==> src/rtl/axis_rx_frame_arbiter_pkg.sv <==
// ---------------------------------------------------------------------------
// axis_rx_frame_arbiter_pkg
// Shared definitions for the frame-level AXI-Stream RX arbiter:
//   - arb_state_e   : two-state arbiter FSM encoding (IDLE / PASS)
//   - ARB_MAX_PORTS : largest supported number of requesting sources
//   - rr_candidate  : port visited at step k of a round-robin search
// ---------------------------------------------------------------------------
package axis_rx_frame_arbiter_pkg;

  localparam int ARB_MAX_PORTS = 4;

  typedef enum logic {
    ARB_IDLE = 1'b0,
    ARB_PASS = 1'b1
  } arb_state_e;

  // Port examined at search step k when the last winner was ptr:
  // ptr+1, ptr+2, ... wrapping modulo n.
  function automatic int rr_candidate(input int ptr, input int k, input int n);
    return (ptr + 1 + k) % n;
  endfunction

endpackage : axis_rx_frame_arbiter_pkg

==> src/rtl/axis_rx_frame_arbiter_rr_picker.sv <==
// ---------------------------------------------------------------------------
// axis_rx_frame_arbiter_rr_picker
// Combinational round-robin picker. Given a request vector and the index of
// the previous winner, returns a one-hot grant for the first requester found
// searching ptr+1, ptr+2, ... (mod NUM_PORTS). All-zero when nobody requests.
// Ports:
//   req_i  [NUM_PORTS]  request per port
//   ptr_i  [PTR_W]      index of the last granted port
//   gnt_o  [NUM_PORTS]  one-hot grant (0 when req_i == 0)
// ---------------------------------------------------------------------------
module axis_rx_frame_arbiter_rr_picker
  import axis_rx_frame_arbiter_pkg::*;
#(
  parameter int NUM_PORTS = 2,
  parameter int PTR_W     = 2
) (
  input  logic [NUM_PORTS-1:0] req_i,
  input  logic [PTR_W-1:0]     ptr_i,
  output logic [NUM_PORTS-1:0] gnt_o
);

  logic found;

  // Walk the priority order; the first requester met along the way wins.
  always_comb begin
    gnt_o = '0;
    found = 1'b0;
    for (int k = 0; k < NUM_PORTS; k++) begin
      for (int p = 0; p < NUM_PORTS; p++) begin
        if (!found && req_i[p] && (rr_candidate(int'(ptr_i), k, NUM_PORTS) == p)) begin
          gnt_o[p] = 1'b1;
          found    = 1'b1;
        end
      end
    end
  end

endmodule : axis_rx_frame_arbiter_rr_picker

==> src/rtl/axis_rx_frame_arbiter.sv <==
// ---------------------------------------------------------------------------
// axis_rx_frame_arbiter
// Frame-level round-robin arbiter sharing one AXI-Stream sink between
// NUM_PORTS RX sources. A source is granted for a whole frame; the grant is
// released when its tlast beat is accepted, followed by one arbitration
// cycle. The output is a single registered stage; m_axis_tid carries the
// index of the source that produced each beat.
// Ports:
//   axis_clk, axis_a_rst_n   clock (rising edge), async active-low reset
//   enable_i                 1 = new grants allowed; 0 = finish frame, then idle
//   s_axis_t*                packed per-source AXI-Stream inputs
//   s_axis_tready            per-source ready, only the granted bit may be 1
//   m_axis_t*                registered AXI-Stream output with tid
//   grant_o                  one-hot current grant, 0 while idle
// ---------------------------------------------------------------------------
module axis_rx_frame_arbiter
  import axis_rx_frame_arbiter_pkg::*;
#(
  parameter  int NUM_PORTS         = 2,
  parameter  int STREAM_DATA_WIDTH = 32,
  parameter  int ID_WIDTH          = 2,
  localparam int TKEEP_WIDTH       = STREAM_DATA_WIDTH / 8
) (
  input  logic                                   axis_clk,
  input  logic                                   axis_a_rst_n,
  input  logic                                   enable_i,
  input  logic [NUM_PORTS*STREAM_DATA_WIDTH-1:0] s_axis_tdata,
  input  logic [NUM_PORTS*TKEEP_WIDTH-1:0]       s_axis_tkeep,
  input  logic [NUM_PORTS-1:0]                   s_axis_tvalid,
  input  logic [NUM_PORTS-1:0]                   s_axis_tlast,
  output logic [NUM_PORTS-1:0]                   s_axis_tready,
  output logic [STREAM_DATA_WIDTH-1:0]           m_axis_tdata,
  output logic [TKEEP_WIDTH-1:0]                 m_axis_tkeep,
  output logic                                   m_axis_tvalid,
  output logic                                   m_axis_tlast,
  output logic [ID_WIDTH-1:0]                    m_axis_tid,
  input  logic                                   m_axis_tready,
  output logic [NUM_PORTS-1:0]                   grant_o
);

  localparam int W  = STREAM_DATA_WIDTH;
  localparam int KW = TKEEP_WIDTH;

  // Illegal configurations stop elaboration.
  if (NUM_PORTS < 2 || NUM_PORTS > ARB_MAX_PORTS) begin : g_bad_num_ports
    $error("axis_rx_frame_arbiter: NUM_PORTS must be in 2..%0d", ARB_MAX_PORTS);
  end
  if (ID_WIDTH < $clog2(NUM_PORTS)) begin : g_bad_id_width
    $error("axis_rx_frame_arbiter: ID_WIDTH too small for NUM_PORTS");
  end
  if (W % 8 != 0 || W < 8) begin : g_bad_data_width
    $error("axis_rx_frame_arbiter: STREAM_DATA_WIDTH must be a non-zero multiple of 8");
  end

  // FSM / grant state
  arb_state_e           state_q, state_d;
  logic [NUM_PORTS-1:0] grant_q, grant_d;
  logic [ID_WIDTH-1:0]  gidx_q, gidx_d;
  logic [ID_WIDTH-1:0]  rr_ptr_q, rr_ptr_d;

  // Arbitration
  logic [NUM_PORTS-1:0] pick_gnt;
  logic [ID_WIDTH-1:0]  pick_idx;

  // Selected source beat
  logic [W-1:0]         in_data;
  logic [KW-1:0]        in_keep;
  logic                 in_valid;
  logic                 in_last;
  logic                 out_ready;
  logic                 in_accept;

  // Output register
  logic [W-1:0]         m_tdata_q, m_tdata_d;
  logic [KW-1:0]        m_tkeep_q, m_tkeep_d;
  logic                 m_tvalid_q, m_tvalid_d;
  logic                 m_tlast_q, m_tlast_d;
  logic [ID_WIDTH-1:0]  m_tid_q, m_tid_d;

  axis_rx_frame_arbiter_rr_picker #(
    .NUM_PORTS (NUM_PORTS),
    .PTR_W     (ID_WIDTH)
  ) u_picker (
    .req_i (s_axis_tvalid),
    .ptr_i (rr_ptr_q),
    .gnt_o (pick_gnt)
  );

  always_comb begin
    pick_idx = '0;
    for (int p = 0; p < NUM_PORTS; p++) begin
      if (pick_gnt[p]) pick_idx = ID_WIDTH'(p);
    end
  end

  // Per-port mux driven by the one-hot grant; all zero while idle.
  always_comb begin
    in_data  = '0;
    in_keep  = '0;
    in_valid = 1'b0;
    in_last  = 1'b0;
    for (int p = 0; p < NUM_PORTS; p++) begin
      if (grant_q[p]) begin
        in_data  = s_axis_tdata[p*W +: W];
        in_keep  = s_axis_tkeep[p*KW +: KW];
        in_valid = s_axis_tvalid[p];
        in_last  = s_axis_tlast[p];
      end
    end
  end

  // The output stage can take a beat when empty or when it drains this cycle.
  assign out_ready     = !m_tvalid_q || m_axis_tready;
  assign in_accept     = (state_q == ARB_PASS) && in_valid && out_ready;
  assign s_axis_tready = ((state_q == ARB_PASS) && out_ready) ? grant_q : '0;

  // Next-state: grant taken in IDLE, released on the accepted tlast beat.
  always_comb begin
    state_d  = state_q;
    grant_d  = grant_q;
    gidx_d   = gidx_q;
    rr_ptr_d = rr_ptr_q;
    unique case (state_q)
      ARB_IDLE: begin
        if (enable_i && (|s_axis_tvalid)) begin
          grant_d = pick_gnt;
          gidx_d  = pick_idx;
          state_d = ARB_PASS;
        end
      end
      ARB_PASS: begin
        // A source dropping tvalid mid-frame keeps its grant indefinitely.
        if (in_accept && in_last) begin
          rr_ptr_d = gidx_q;
          grant_d  = '0;
          state_d  = ARB_IDLE;
        end
      end
      default: begin
        grant_d = '0;
        state_d = ARB_IDLE;
      end
    endcase
  end

  // Output register: load on acceptance, otherwise drain when the sink is ready.
  always_comb begin
    m_tdata_d  = m_tdata_q;
    m_tkeep_d  = m_tkeep_q;
    m_tlast_d  = m_tlast_q;
    m_tid_d    = m_tid_q;
    m_tvalid_d = m_tvalid_q;
    if (in_accept) begin
      m_tdata_d  = in_data;
      m_tkeep_d  = in_keep;
      m_tlast_d  = in_last;
      m_tid_d    = gidx_q;
      m_tvalid_d = 1'b1;
    end else if (m_axis_tready) begin
      m_tvalid_d = 1'b0;
    end
  end

  // rr_ptr resets to the last port so that port 0 is searched first.
  always_ff @(posedge axis_clk or negedge axis_a_rst_n) begin
    if (!axis_a_rst_n) begin
      state_q    <= ARB_IDLE;
      grant_q    <= '0;
      gidx_q     <= '0;
      rr_ptr_q   <= ID_WIDTH'(NUM_PORTS - 1);
      m_tdata_q  <= '0;
      m_tkeep_q  <= '0;
      m_tvalid_q <= 1'b0;
      m_tlast_q  <= 1'b0;
      m_tid_q    <= '0;
    end else begin
      state_q    <= state_d;
      grant_q    <= grant_d;
      gidx_q     <= gidx_d;
      rr_ptr_q   <= rr_ptr_d;
      m_tdata_q  <= m_tdata_d;
      m_tkeep_q  <= m_tkeep_d;
      m_tvalid_q <= m_tvalid_d;
      m_tlast_q  <= m_tlast_d;
      m_tid_q    <= m_tid_d;
    end
  end

  assign m_axis_tdata  = m_tdata_q;
  assign m_axis_tkeep  = m_tkeep_q;
  assign m_axis_tvalid = m_tvalid_q;
  assign m_axis_tlast  = m_tlast_q;
  assign m_axis_tid    = m_tid_q;
  assign grant_o       = grant_q;

endmodule : axis_rx_frame_arbiter

==> config.mk <==
export PLATFORM = asap7
export DESIGN_NAME = axis_rx_frame_arbiter
export DESIGN_NICKNAME = d
export VERILOG_FILES = /design/src/rtl/axis_rx_frame_arbiter_pkg.sv /design/src/rtl/axis_rx_frame_arbiter_rr_picker.sv /design/src/rtl/axis_rx_frame_arbiter.sv
export SDC_FILE = /design/constraint.sdc
export NUM_CORES = 1
export LEC_CHECK = 0
export BUFFER_PORTS_ARGS = -buffer_cell BUFx2_ASAP7_75t_R
export CAP_MARGIN = 25
export CORE_UTILIZATION = 43
export CORNER = BC
export CTS_BUF_LIST = BUFx16f_ASAP7_75t_R
export CTS_CLUSTER_DIAMETER = 5
export DETAILED_ROUTE_END_ITERATION = 7
export PLACE_DENSITY = 0.78
export SLEW_MARGIN = 10
export SYNTH_ARGS = -nofsm -noshare
export SYNTH_HDL_FRONTEND = slang
export SYNTH_HIERARCHICAL = 1
export SYNTH_MINIMUM_KEEP_SIZE = 0
export SYNTH_SLANG_ARGS = --single-unit
==> constraint.sdc <==
# times in ps, capacitances in fF
create_clock -name axis_clk -period 156 [get_ports axis_clk]
set_clock_uncertainty 5 [all_clocks]
set_input_delay 15.6 -clock axis_clk [delete_from_list [all_inputs] [get_ports axis_clk]]
set_output_delay 15.6 -clock axis_clk [all_outputs]
set_load 0.5 [all_outputs]
# Word level (Yosys, flattened, before mapping)

Cells that the tools add are included.

Add/subtract/negate cells: 2
Equality and inequality tests: 4
Multiplexer cells: 24
Bitwise operators: 3
Reductions and logical operators: 24

Operators by type and width:

| kind                    | number |
|---|---|
| $logic_not A32 Y1       | 2 |
| $mux W32                | 2 |
| $add A32 B2 Y32 const B | 1 |
| $mux W1                 | 15 |
| $logic_and A1 B1 Y1     | 12 |
| $mux W4                 | 2 |
| $mux W2                 | 3 |
| $reduce_and A2 Y1       | 3 |
| $eq A2 B2 Y1 const B    | 2 |
| $logic_not A1 Y1        | 4 |
| $pmux W2 S2             | 1 |
| $add A2 B1 Y3 const B   | 1 |
| $ne A2 B1 Y1 const B    | 1 |
| $ne A2 B2 Y1 const B    | 1 |
| $pmux W1 S2             | 1 |
| $reduce_bool A2 Y1      | 1 |
| $reduce_or A2 Y1        | 1 |
| $and A1 B1 Y1           | 1 |
| $and A1 B1 Y1 const A   | 1 |
| $logic_or A1 B1 Y1      | 1 |
| $not A1 Y1              | 1 |

Register bits after elaboration: 47
Input bits: 80
Output and inout bits: 44
Word-level logic and storage cells: 66

# Logic depth before layout (Yosys ltp)

Gate-level depths: netlist of the first run.

Depth in word-level cells: 19
Mapped depth: 6
Depth with buffers taken out: 5

# Hierarchy

Netlist of the first run, hierarchy kept.

Modules (own cells, without submodules):

| module                          | times used | cells an instance | area each (µm²) | seq. area each (µm²) |
|---|---|---|---|---|
| axis_rx_frame_arbiter           | 1          | 203               | 31.668          | 16.680 |
| axis_rx_frame_arbiter_rr_picker | 1          | 3                 | 0.277           | 0.000 |

# Worst setup path before layout of the first run

OpenSTA, ideal clock, no wires.

Path type: reg2reg
Start: register grant_q[1] (netlist: grant_o[1])
End: register m_tdata_q[11] (netlist: m_axis_tdata[11])
Arrival time: 155.3 ps
Setup slack: -19.0 ps
Cell stages (with the launch flop): 7
Clock period less this slack: 175.0 ps
Path through: DFFASRHQNx1 INVx2 AND2x2 OAI21x1 BUFx6f AO221x1 OA21x2

Cells in the longest elaborated chain, start to end: 3
Elaborated cells between the ends (all ways): 4
Classes of those cells: mux: 2; reduce/logical: 2

RTL lines:

| element                          | RTL line                     | source |
|---|---|---|
| from (decl)                      | axis_rx_frame_arbiter.sv:57  | `logic [NUM_PORTS-1:0] grant_q, grant_d;` |
| from (signal assigned)           | axis_rx_frame_arbiter.sv:178 | `grant_q <= grant_d;` |
| $mux W1                          | axis_rx_frame_arbiter.sv:103 | `if (grant_q[p]) begin` |
| $logic_and A1 B1 Y1 (2 in a row) | axis_rx_frame_arbiter.sv:114 | `assign in_accept = (state_q == ARB_PASS) && in_valid && out_ready;` |
| to (signal assigned)             | axis_rx_frame_arbiter.sv:181 | `m_tdata_q <= m_tdata_d;` |
| to (decl)                        | axis_rx_frame_arbiter.sv:74  | `logic [W-1:0] m_tdata_q, m_tdata_d;` |

Parallel ways exist; a longest one is shown, timed or not.
A chain may end at the register's enable or synchronous reset.

# Worst setup path in the final report of the first run

Start: register grant_q[0] (netlist: grant_o[0])
End: register m_tdata_q[16] (netlist: m_axis_tdata[16])

Cells in the longest elaborated chain, start to end: 4
Elaborated cells between the ends (all ways): 6
Classes of those cells: mux: 4; reduce/logical: 2

RTL lines:

| element                          | RTL line |
|---|---|
| $mux W1 (2 in a row)             | axis_rx_frame_arbiter.sv:103 |
| $logic_and A1 B1 Y1 (2 in a row) | axis_rx_frame_arbiter.sv:114 |

Parallel ways exist; a longest one is shown, timed or not.

==> metrics.cfg, run 1 <==
[critical_path]
r2r-start = grant_o[0]$_DFFE_PN0P_
worstSetupPathType = reg -> reg
cp-end-kind = flop
r2r_slack_ps = -15
worst-endpoint-required_ps = 168
cp_max_fo = 24
crit_start = grant_o[0]$_DFFE_PN0P_
startpoint_type = flop
cp.arrival_ps = 183

[timing]
grt_setup_unrepaired = true
final-setup-viol-count = 44
maxSlewHeadroom = 0.713
fmax_mhz = 5850
tightest_slew_ps = 91.9
slew_viol_final = 0
finalCritPeriodShare = 1.10
timing.hold.ws_ps = 1.47
finalWorstSetupSlack_ps = -14.9
period_minus_slack_ps = 171
tns_ps = -478
hold_violations = 0

[yosys]
synth_compound_area_frac = 0.325
synth_warnings = 33
yosys_register_bits = 44
synth.distinct_cells = 21
synthesis.area_um2 = 31.9
synth-xor-area-share = 0
synth_comb_area_leader = compound AO/OA/AOI/OAI gates
yosysTopAreaCellShare = 0.522
ys_seq_area_frac = 0.522
ys.flop_type = DFFASRHQNx1
async_flop_share = 1.00
synth_cells = 206
synthAdderAreaFrac = 0
yosysTopAreaCell = DFFASRHQNx1
synth-simple-area-share = 0.0447
synth_area_leaders = DFFASRHQNx1 52%, AO221x1 16%, OA21x2 13%
avgSynthCellArea_um2 = 0.155

[floorplan]
dieHeight_um = 10.6
pin_count = 124
core_region_area_um2 = 71.9
dieArea_um2 = 113
initial_core_util = 0.445
die_w_um = 10.6
num_rows = 31

[final_layout]
nNetsFinal = 468
drive_above_1_share = 0.537
diodes = 0
final_cells = 451
fill_cells = 396
syn_to_final_growth_pct = 50.8
final_cell_area_um2 = 48.2
final_core_util = 0.671

[hold_path]
hp-class = in -> reg
holdCritStartpoint = m_axis_tready

[grt]
grt_overflow_total = 0
grt_pass1_wl_mm = 1.25
grt_pass1_vias = 2825
globalRouteTotalUtil = 0.0862
grt_max_degree = 25

[placement]
placed_area_um2 = 45.4
place_congestion = 0.538
portBuffers = 122
dp_cells = 436
dp_slack_ps = -9.13
hpwl_um = 606

[routing]
dr.first_iter.drc_count = 102
wl_m3_um = 351
vias_per_cell = 6.39
drt-m2-wl_um = 265
routed_wl_um = 789
top_layer_used = M5
route.m4.wl_um = 111
vias = 2881
wl_per_cell_um = 1.75
drt_first_pass_iters = 4
drc = 0
drtAntennaViolNets = 0

[clock_tree]
cts.path.max_buffers = 2
cts_buffers = 5
clk_latency_ps = 32
cts-root-buf = BUFx16f
path_clk_slew_ps = 9
clock_sinks = 44
cts_tree = built
htree_levels = 2

[power_and_ir_drop]
p_sw_mw = 0.846
p_leak_nw = 22.9
switching_share = 0.305
total_power_mw = 2.78
internal_power_mw = 1.93
p_seq_frac = 0.313
p_clk_frac = 0.168
combPwrFrac = 0.519
vdd_drop_max_v = 0.0130
p_per_area_nw_per_um2 = 57600

[run_status]
status = complete, but fails checks
violations = setup timing

[flow_run]
drv_cap = 0

==> cell families after synthesis <==
group / Yosys count
compound gates: 85
simple gates: 15
flops: 44
buf+inv: 60
other cells: 2
==> cell usage after synthesis (all sizes together), types with 2 or more instances <==
cell type,number
AND2,4
AND3,2
AO21,2
AO22,3
AO221,36
AOI21,2
BUF,16
DFFASRHQN,44
INV,44
NAND2,2
NOR2,5
OA21,40
OR2,2
==> power groups by stage <==
stage | clock, mW | combinational (mW) | sequential [mW]
after floorplan | 0 | 0.912 | 0.868
after global placement | 0 | 1.36 | 0.873
after detailed placement | 0 | 1.37 | 0.876
after CTS | 0.474 | 1.42 | 0.868
after global routing | 0.483 | 1.51 | 0.877
final | 0.468 | 1.44 | 0.868
==> cell usage in the layout, fill, tap and decap left out <==
master | netlist | final
BUFx2 | 13 | 120
DFFASRHQNx1 | 44 | 44
TIEHIx1 | 1 | 44
INVx1 | 41 | 41
OA21x2 | 40 | 40
AO221x1 | 36 | 36
BUFx6f | 3 | 14
BUFx3 | 0 | 14
NOR2x1 | 5 | 5
BUFx16f | 0 | 5
INVx2 | 2 | 4
AND2x2 | 4 | 3
AO21x1 | 2 | 2
AO22x1 | 3 | 2
OR2x2 | 2 | 2
AOI21x1 | 2 | 2
INVx4 | 1 | 1
AO22x2 | 0 | 1
AND2x4 | 0 | 1
AND3x4 | 1 | 1
NAND2x1 | 2 | 1
OA211x2 | 1 | 1
OAI21x1 | 1 | 1
NAND2x2 | 0 | 1
AND3x1 | 1 | 1
TIELOx1 | 1 | 1
INVx3 | 0 | 1
==> registers in the layout, summed over array words and instances, names as in the netlist <==
name,count
rr_ptr_q,1
m_axis_tlast,1
grant_o,2
state_q,1
m_axis_tvalid,1
gidx_q,1
m_axis_tkeep,4
m_axis_tdata,32
m_axis_tid,1
==> critical path, cell delays in order, from the launching register on <==
cell,delay (ps)
DFFASRHQNx1,49
INVx4,8
AND3x4,20
OAI21x1,12
BUFx6f,20
AO221x1,20
OA21x2,16
==> final cells by class <==
class / instances / area (um^2) / share of cell area
clock buffers: 5 / 1.60 / 0.0333
tie cells: 45 / 1.97 / 0.0408
clock inverters: 3 / 0.190 / 0.00393
well taps: 62 / 1.81 / 0.0375
flip-flops and latches: 44 / 16.7 / 0.346
repair buffers: 148 / 12.0 / 0.249
inverters: 44 / 2.00 / 0.0415
multi-input cells: 100 / 11.9 / 0.248
==> per-layer routing <==
metal / vias up / GRT usage
M1: 1037 / -
M2: 1520 / 0.176
M3: 251 / 0.169
M4: 73 / 0.0435
M5: 0 / 0.0362
M6: 0 / 0
M7: - / 0
==> repair_timing <==
action,CTS,global route
endpoints found under the setup margin,45,46
resized for setup,12,4
setup buffers,3,2
gates cloned,1,0
hold endpoints to repair,22,0
hold buffers,1,0
==> worst paths after layout <==
| path | depth (start not counted) | end |
|---|---|---|
| max in group asynchronous | 3 | m_axis_tdata[0]$_DFFE_PN0P_ |
| max | 6 | m_axis_tdata[16]$_DFFE_PN0P_ |
| min in group asynchronous | 2 | state_q$_DFF_PN0_ |
| max reg2reg | 6 | m_axis_tdata[16]$_DFFE_PN0P_ |
| min reg2reg | 1 | rr_ptr_q[0]$_DFFE_PN1P_ |
| min | 3 | m_axis_tvalid$_DFFE_PN0P_ |
(Power assumes the default switching activity.)
==> inputs of run 2 (changes only) <==
==> constraint.sdc (replaced) <==
# times in ps, capacitances in fF
create_clock -name axis_clk -period 156 [get_ports axis_clk]
set_clock_uncertainty 5 [all_clocks]
set_input_delay 23.4 -clock axis_clk [delete_from_list [all_inputs] [get_ports axis_clk]]
set_output_delay 23.4 -clock axis_clk [all_outputs]
set_load 0.5 [all_outputs]
==> run 2 against run 1 <==
Worst hold slack worse by 2.9 ps. Worst setup slack worse by 3.8 ps. Non-clock buffer count up 1. Clock power down 0.9%. Sequential cell count unchanged. Cell count up 0.22%. Count of clock-buffer cells in the layout unchanged. Die area unchanged. The run ends with hold timing, setup timing unresolved. Global-route usage about the same.
==> metrics.cfg, run 2 (synthesized netlist as in run 1, its figures left out) <==
[floorplan]
dieArea_um2 = 113
num_rows = 31
dieHeight_um = 10.6
pin_count = 124
initial_core_util = 0.445
die_w_um = 10.6
core_region_area_um2 = 71.9

[routing]
wl_m3_um = 347
drtAntennaViolNets = 0
drt_first_pass_iters = 5
route.m4.wl_um = 128
wl_per_cell_um = 1.73
drc = 0
routed_wl_um = 783
drt-m2-wl_um = 244
vias = 2810
dr.first_iter.drc_count = 85
vias_per_cell = 6.22

[grt]
grt_pass1_wl_mm = 1.25
grt_overflow_total = 0
grt_max_degree = 25
globalRouteTotalUtil = 0.0863
grt_pass1_vias = 2828

[timing]
hold_violations = 2
slew_viol_final = 0
final-setup-viol-count = 45
timing.hold.ws_ps = -1.45
tightest_slew_ps = 88.8
finalCritPeriodShare = 1.12
grt_setup_unrepaired = true
period_minus_slack_ps = 175
finalWorstSetupSlack_ps = -18.7
maxSlewHeadroom = 0.722
fmax_mhz = 5720

[clock_tree]
cts-root-buf = BUFx16f
cts_tree = built
clk_latency_ps = 31
clock_sinks = 44
cts_buffers = 5
path_clk_slew_ps = 9
cts.path.max_buffers = 2
htree_levels = 2
cts_hold_buf = 0

[power_and_ir_drop]
total_power_mw = 2.79
p_sw_mw = 0.848
p_per_area_nw_per_um2 = 57600
combPwrFrac = 0.523
p_leak_nw = 23.4
p_clk_frac = 0.166
internal_power_mw = 1.94
p_seq_frac = 0.310
vdd_drop_max_v = 0.0154
switching_share = 0.304

[placement]
place_congestion = 0.536
hpwl_um = 605
portBuffers = 122
dp_slack_ps = -9.34
placed_area_um2 = 45.5

[final_layout]
diodes = 0
final_core_util = 0.674
drive_above_1_share = 0.541
layout_commonest_cell = BUFx2
final_cell_area_um2 = 48.4
largest_reg_flops = 32
final_cell_mix = 120 x BUFx2, 44 x DFFASRHQNx1, 44 x TIEHIx1, 42 x INVx1, 40 x OA21x2
nNetsFinal = 469
syn_to_final_growth_pct = 51.7

[run_status]
status = complete, but fails checks
violations = hold timing, setup timing

[critical_path]
worstSetupPathType = reg -> reg
startpoint_type = flop
worst-endpoint-required_ps = 168
cp-end-kind = flop
cp_max_fo = 12
cp.arrival_ps = 186

[hold_path]
hp-class = in -> async

[flow_run]
drv_cap = 0

[run 2: cell count changes in the layout (fill, tap and decap cells not counted)]
| cell | delta |
|---|---|
| BUFx3 | +1 |
| NAND2x2 | +1 |
| INVx1 | +1 |
| AO22x1 | -1 |
| AO22x2 | +1 |
| AND2x4 | +2 |
| AND2x2 | -2 |
| INVx2 | -1 |
| NAND2x1 | -1 |
[run 2: metal layers]
metal | up-vias | GRT usage | part of all wire
M7 | - | 0 | 0
M6 | 0 | 0 | 0
M5 | 0 | 0.0389 | 0.078
M4 | 73 | 0.0439 | 0.16
M3 | 281 | 0.167 | 0.44
M2 | 1417 | 0.175 | 0.31
M1 | 1039 | - | -
[run 2: power groups by stage]
stage	combinational [mW]	clock (mW)	sequential, mW
3_3_place_gp	1.36	0	0.873
2_1_floorplan	0.912	0	0.868
4_1_cts	1.43	0.470	0.868
5_1_grt	1.53	0.480	0.876
3_5_place_dp	1.37	0	0.875
6_report	1.46	0.464	0.867
[run 2: through the flow]
stage | TNS, ps | instances
4_1_cts | -641 | 450
2_1_floorplan | -544 | 249
6_report | -716 | 452
3_3_place_gp | -253 | 437
3_5_place_dp | -312 | 437
5_1_grt | -1028 | 452
[run 2: path summary, 6_finish.rpt]
check                           cells after the start                           end  slack (ps)                      start
worst max-delay path                                7  m_axis_tdata[16]$_DFFE_PN0P_         -19  m_axis_tvalid$_DFFE_PN0P_
worst min-delay path                                1   m_axis_tdata[1]$_DFFE_PN0P_          -1               axis_a_rst_n
worst max register to register                      7  m_axis_tdata[16]$_DFFE_PN0P_         -19  m_axis_tvalid$_DFFE_PN0P_
worst min register to register                      1       rr_ptr_q[0]$_DFFE_PN1P_          35    rr_ptr_q[0]$_DFFE_PN1P_
max in group asynchronous                           2   m_axis_tkeep[1]$_DFFE_PN0P_          94               axis_a_rst_n
min in group axis_clk                               3     m_axis_tvalid$_DFFE_PN0P_          11              m_axis_tready
[run 2: final cells by class]
class	count	area, um^2
tap	62	1.81
sequential	44	16.7
tie	45	1.97
timing repair buffer	149	12.1
inverter	44	2.00
multi-input combinational	100	12.1
fill	379	23.4
clock inverter	3	0.175
clock buffer	5	1.60
[run 2: worst max-delay path, cell delays in order (launching register included)]
cell and delay [ps]:
DFFASRHQNx1 44, NOR2x1 14, NOR2x1 14, BUFx3 17
OAI21x1 10, BUFx6f 20, AO221x1 17, OA21x2 16
[run 2: what timing repair did]
item                       in CTS  in global routing
setup buffers                   5                  1
pin swaps                       3                  2
setup endpoints to repair      45                 45
gates resized for setup         7                  9
gates cloned                    0                  1
==> inputs of run 3 (changes only) <==
ABC_AREA = 1   (was not set)
CORE_UTILIZATION = 44   (was 43)
==> run 3 against run 2 <==
Synthesized cell count rose by 23%. First-iteration DRC count decreased by 28%. Via count rose by 3.5%. Design area is 7.4% higher. Highest routed layer unchanged. Cell count increased by 13%. Combinational power is 16% lower. Sequential power fell by 18%. Fmax up 1.2%. Non-clock buffer count is 7 higher. Worst setup slack better by 2.0 ps. Die area up 5.8%. The flow finishes with violations (setup timing).
==> metrics.cfg, run 3 <==
[power_and_ir_drop]
p_sw_mw = 0.855
combPwrFrac = 0.511
switching_share = 0.354
total_power_mw = 2.41
vdd_drop_max_v = 0.0134
internal_power_mw = 1.56
p_leak_nw = 25.8
p_per_area_nw_per_um2 = 46400
p_clk_frac = 0.194
p_seq_frac = 0.295

[yosys]
yosysTopAreaCellShare = 0.476
async_flop_share = 1.00
synth_cells = 254
synth.distinct_cells = 21
ys_seq_area_frac = 0.476
synth_area_leaders = DFFASRHQNx1 48%, AO22x1 13%, NOR2x1 10%
synth_warnings = 33
yosysTopAreaCell = DFFASRHQNx1
yosysMostFrequentCell = INVx1
synth_common_cells = 46 x INVx1, 44 x DFFASRHQNx1, 41 x NOR2x1, 36 x AO22x1, 31 x AO21x1
synthesis.area_um2 = 35.0
ys.flop_type = DFFASRHQNx1
yosys_register_bits = 44
avgSynthCellArea_um2 = 0.138

[clock_tree]
clock_sinks = 44
path_clk_slew_ps = 9
cts.path.max_buffers = 2
cts_tree = built
cts_buffers = 5
clk_latency_ps = 32
htree_levels = 2
cts-root-buf = BUFx16f

[run_status]
status = complete, but fails checks
violations = setup timing

[floorplan]
num_rows = 32
pin_count = 124
die_w_um = 10.9
initial_core_util = 0.458
dieHeight_um = 10.9
dieArea_um2 = 119
core_region_area_um2 = 76.5

[placement]
dp_slack_ps = -11.8
hpwl_um = 642
placed_area_um2 = 48.8
place_congestion = 0.530
portBuffers = 122

[timing]
period_minus_slack_ps = 173
finalWorstSetupSlack_ps = -16.7
maxSlewHeadroom = 0.735
hold_violations = 0
grt_setup_unrepaired = true
tns_ps = -493
tightest_slew_ps = 84.8
timing.hold.ws_ps = 6.11
slew_viol_final = 0
fmax_mhz = 5790
final-setup-viol-count = 45
finalCritPeriodShare = 1.11

[final_layout]
nNetsFinal = 524
syn_to_final_growth_pct = 48.6
diodes = 0
final_cell_mix = 124 x BUFx2, 44 x INVx1, 44 x DFFASRHQNx1, 44 x TIEHIx1, 36 x NOR2x1
layout_commonest_cell = BUFx2
largest_reg_flops = 32
final_cell_area_um2 = 52.1
drive_above_1_share = 0.427

[routing]
dr.first_iter.drc_count = 61
drc = 0
wl_per_cell_um = 1.58
vias = 2907
routed_wl_um = 803
drt_first_pass_iters = 3
vias_per_cell = 5.71
drtAntennaViolNets = 0

[critical_path]
worstSetupPathType = reg -> reg
startpoint_type = flop
cp_max_fo = 34
cp-end-kind = flop
cp.arrival_ps = 184
worst-endpoint-required_ps = 168

[grt]
grt_overflow_total = 0
grt_pass1_vias = 2916
grt_max_degree = 35
grt_pass1_wl_mm = 1.29
globalRouteTotalUtil = 0.0824

[flow_run]
drv_cap = 0

[hold_path]
hp-class = in -> reg

==> run 3: power by group through the flow <==
stage	combinational, mW	sequential (mW)	clock (mW)
detailed placement	1.14	0.711	0
finish	1.23	0.713	0.468
floorplan	0.785	0.709	0
CTS	1.21	0.708	0.470
global route	1.30	0.722	0.481
global placement	1.12	0.710	0
==> run 3: routing by layer <==
layer,up-vias,share of wire,wire (um),global-route usage
M7,-,0,0,0
M6,0,0,0,0
M5,0,0.080,64,0.0383
M4,70,0.10,81,0.0316
M3,203,0.48,387,0.168
M2,1481,0.34,270,0.167
M1,1153,-,-,-
==> run 3: per-stage QoR <==
stage | utilization | std cells
5_1_grt | 0.680 | 509
3_5_place_dp | 0.638 | 490
6_report | 0.680 | 509
3_3_place_gp | 0.638 | 490
4_1_cts | 0.674 | 507
2_1_floorplan | - | 297
==> run 3: path summary, 6_finish.rpt <==
kind | cells past startpoint | slack, ps | to | start
worst max-delay path | 6 | -17 | m_axis_tdata[21]$_DFFE_PN0P_ | grant_o[1]$_DFFE_PN0P_
worst min-delay path | 3 | 6 | m_axis_tvalid$_DFFE_PN0P_ | m_axis_tready
worst max register to register | 6 | -17 | m_axis_tdata[21]$_DFFE_PN0P_ | grant_o[1]$_DFFE_PN0P_
worst min register to register | 1 | 34 | m_axis_tlast$_DFFE_PN0P_ | m_axis_tlast$_DFFE_PN0P_
max in group asynchronous | 3 | 82 | m_axis_tdata[20]$_DFFE_PN0P_ | axis_a_rst_n
min in group asynchronous | 2 | 7 | m_axis_tvalid$_DFFE_PN0P_ | axis_a_rst_n
==> run 3: layout make-up <==
cell class | instances | area [um^2]
inverter | 51 | 2.35
tap | 64 | 1.87
clock buffer | 5 | 1.60
timing repair buffer | 156 | 12.5
sequential | 44 | 16.7
clock inverter | 3 | 0.175
tie | 45 | 1.97
multi-input combinational | 141 | 14.9
fill | 434 | 24.5
==> run 3: cell families after synthesis <==
logic type | count (synthesis) | synth area share
other | 2 | 0.00250
DFF | 44 | 0.476
AOI/OAI and AO/OA | 88 | 0.278
and+or+nand+nor | 53 | 0.138
buffers and inverters | 67 | 0.105
==> run 3: what timing repair did <==
item | 4_1_cts | 5_1_grt
setup buffers | 5 | 3
cloned | 2 | 0
resized for setup | 9 | 7
endpoints found under the hold margin | 3 | 0
pin swaps | 4 | 5
hold buffers | 2 | 0
setup endpoints to repair | 44 | 46
==> run 3: worst max-delay path: stages (launching register included) <==
cell	delay [ps]
DFFASRHQNx1	46
BUFx3	19
NAND3x1	11
AOI21x1	16
BUFx10	27
NOR2x1	11
AO21x1	13
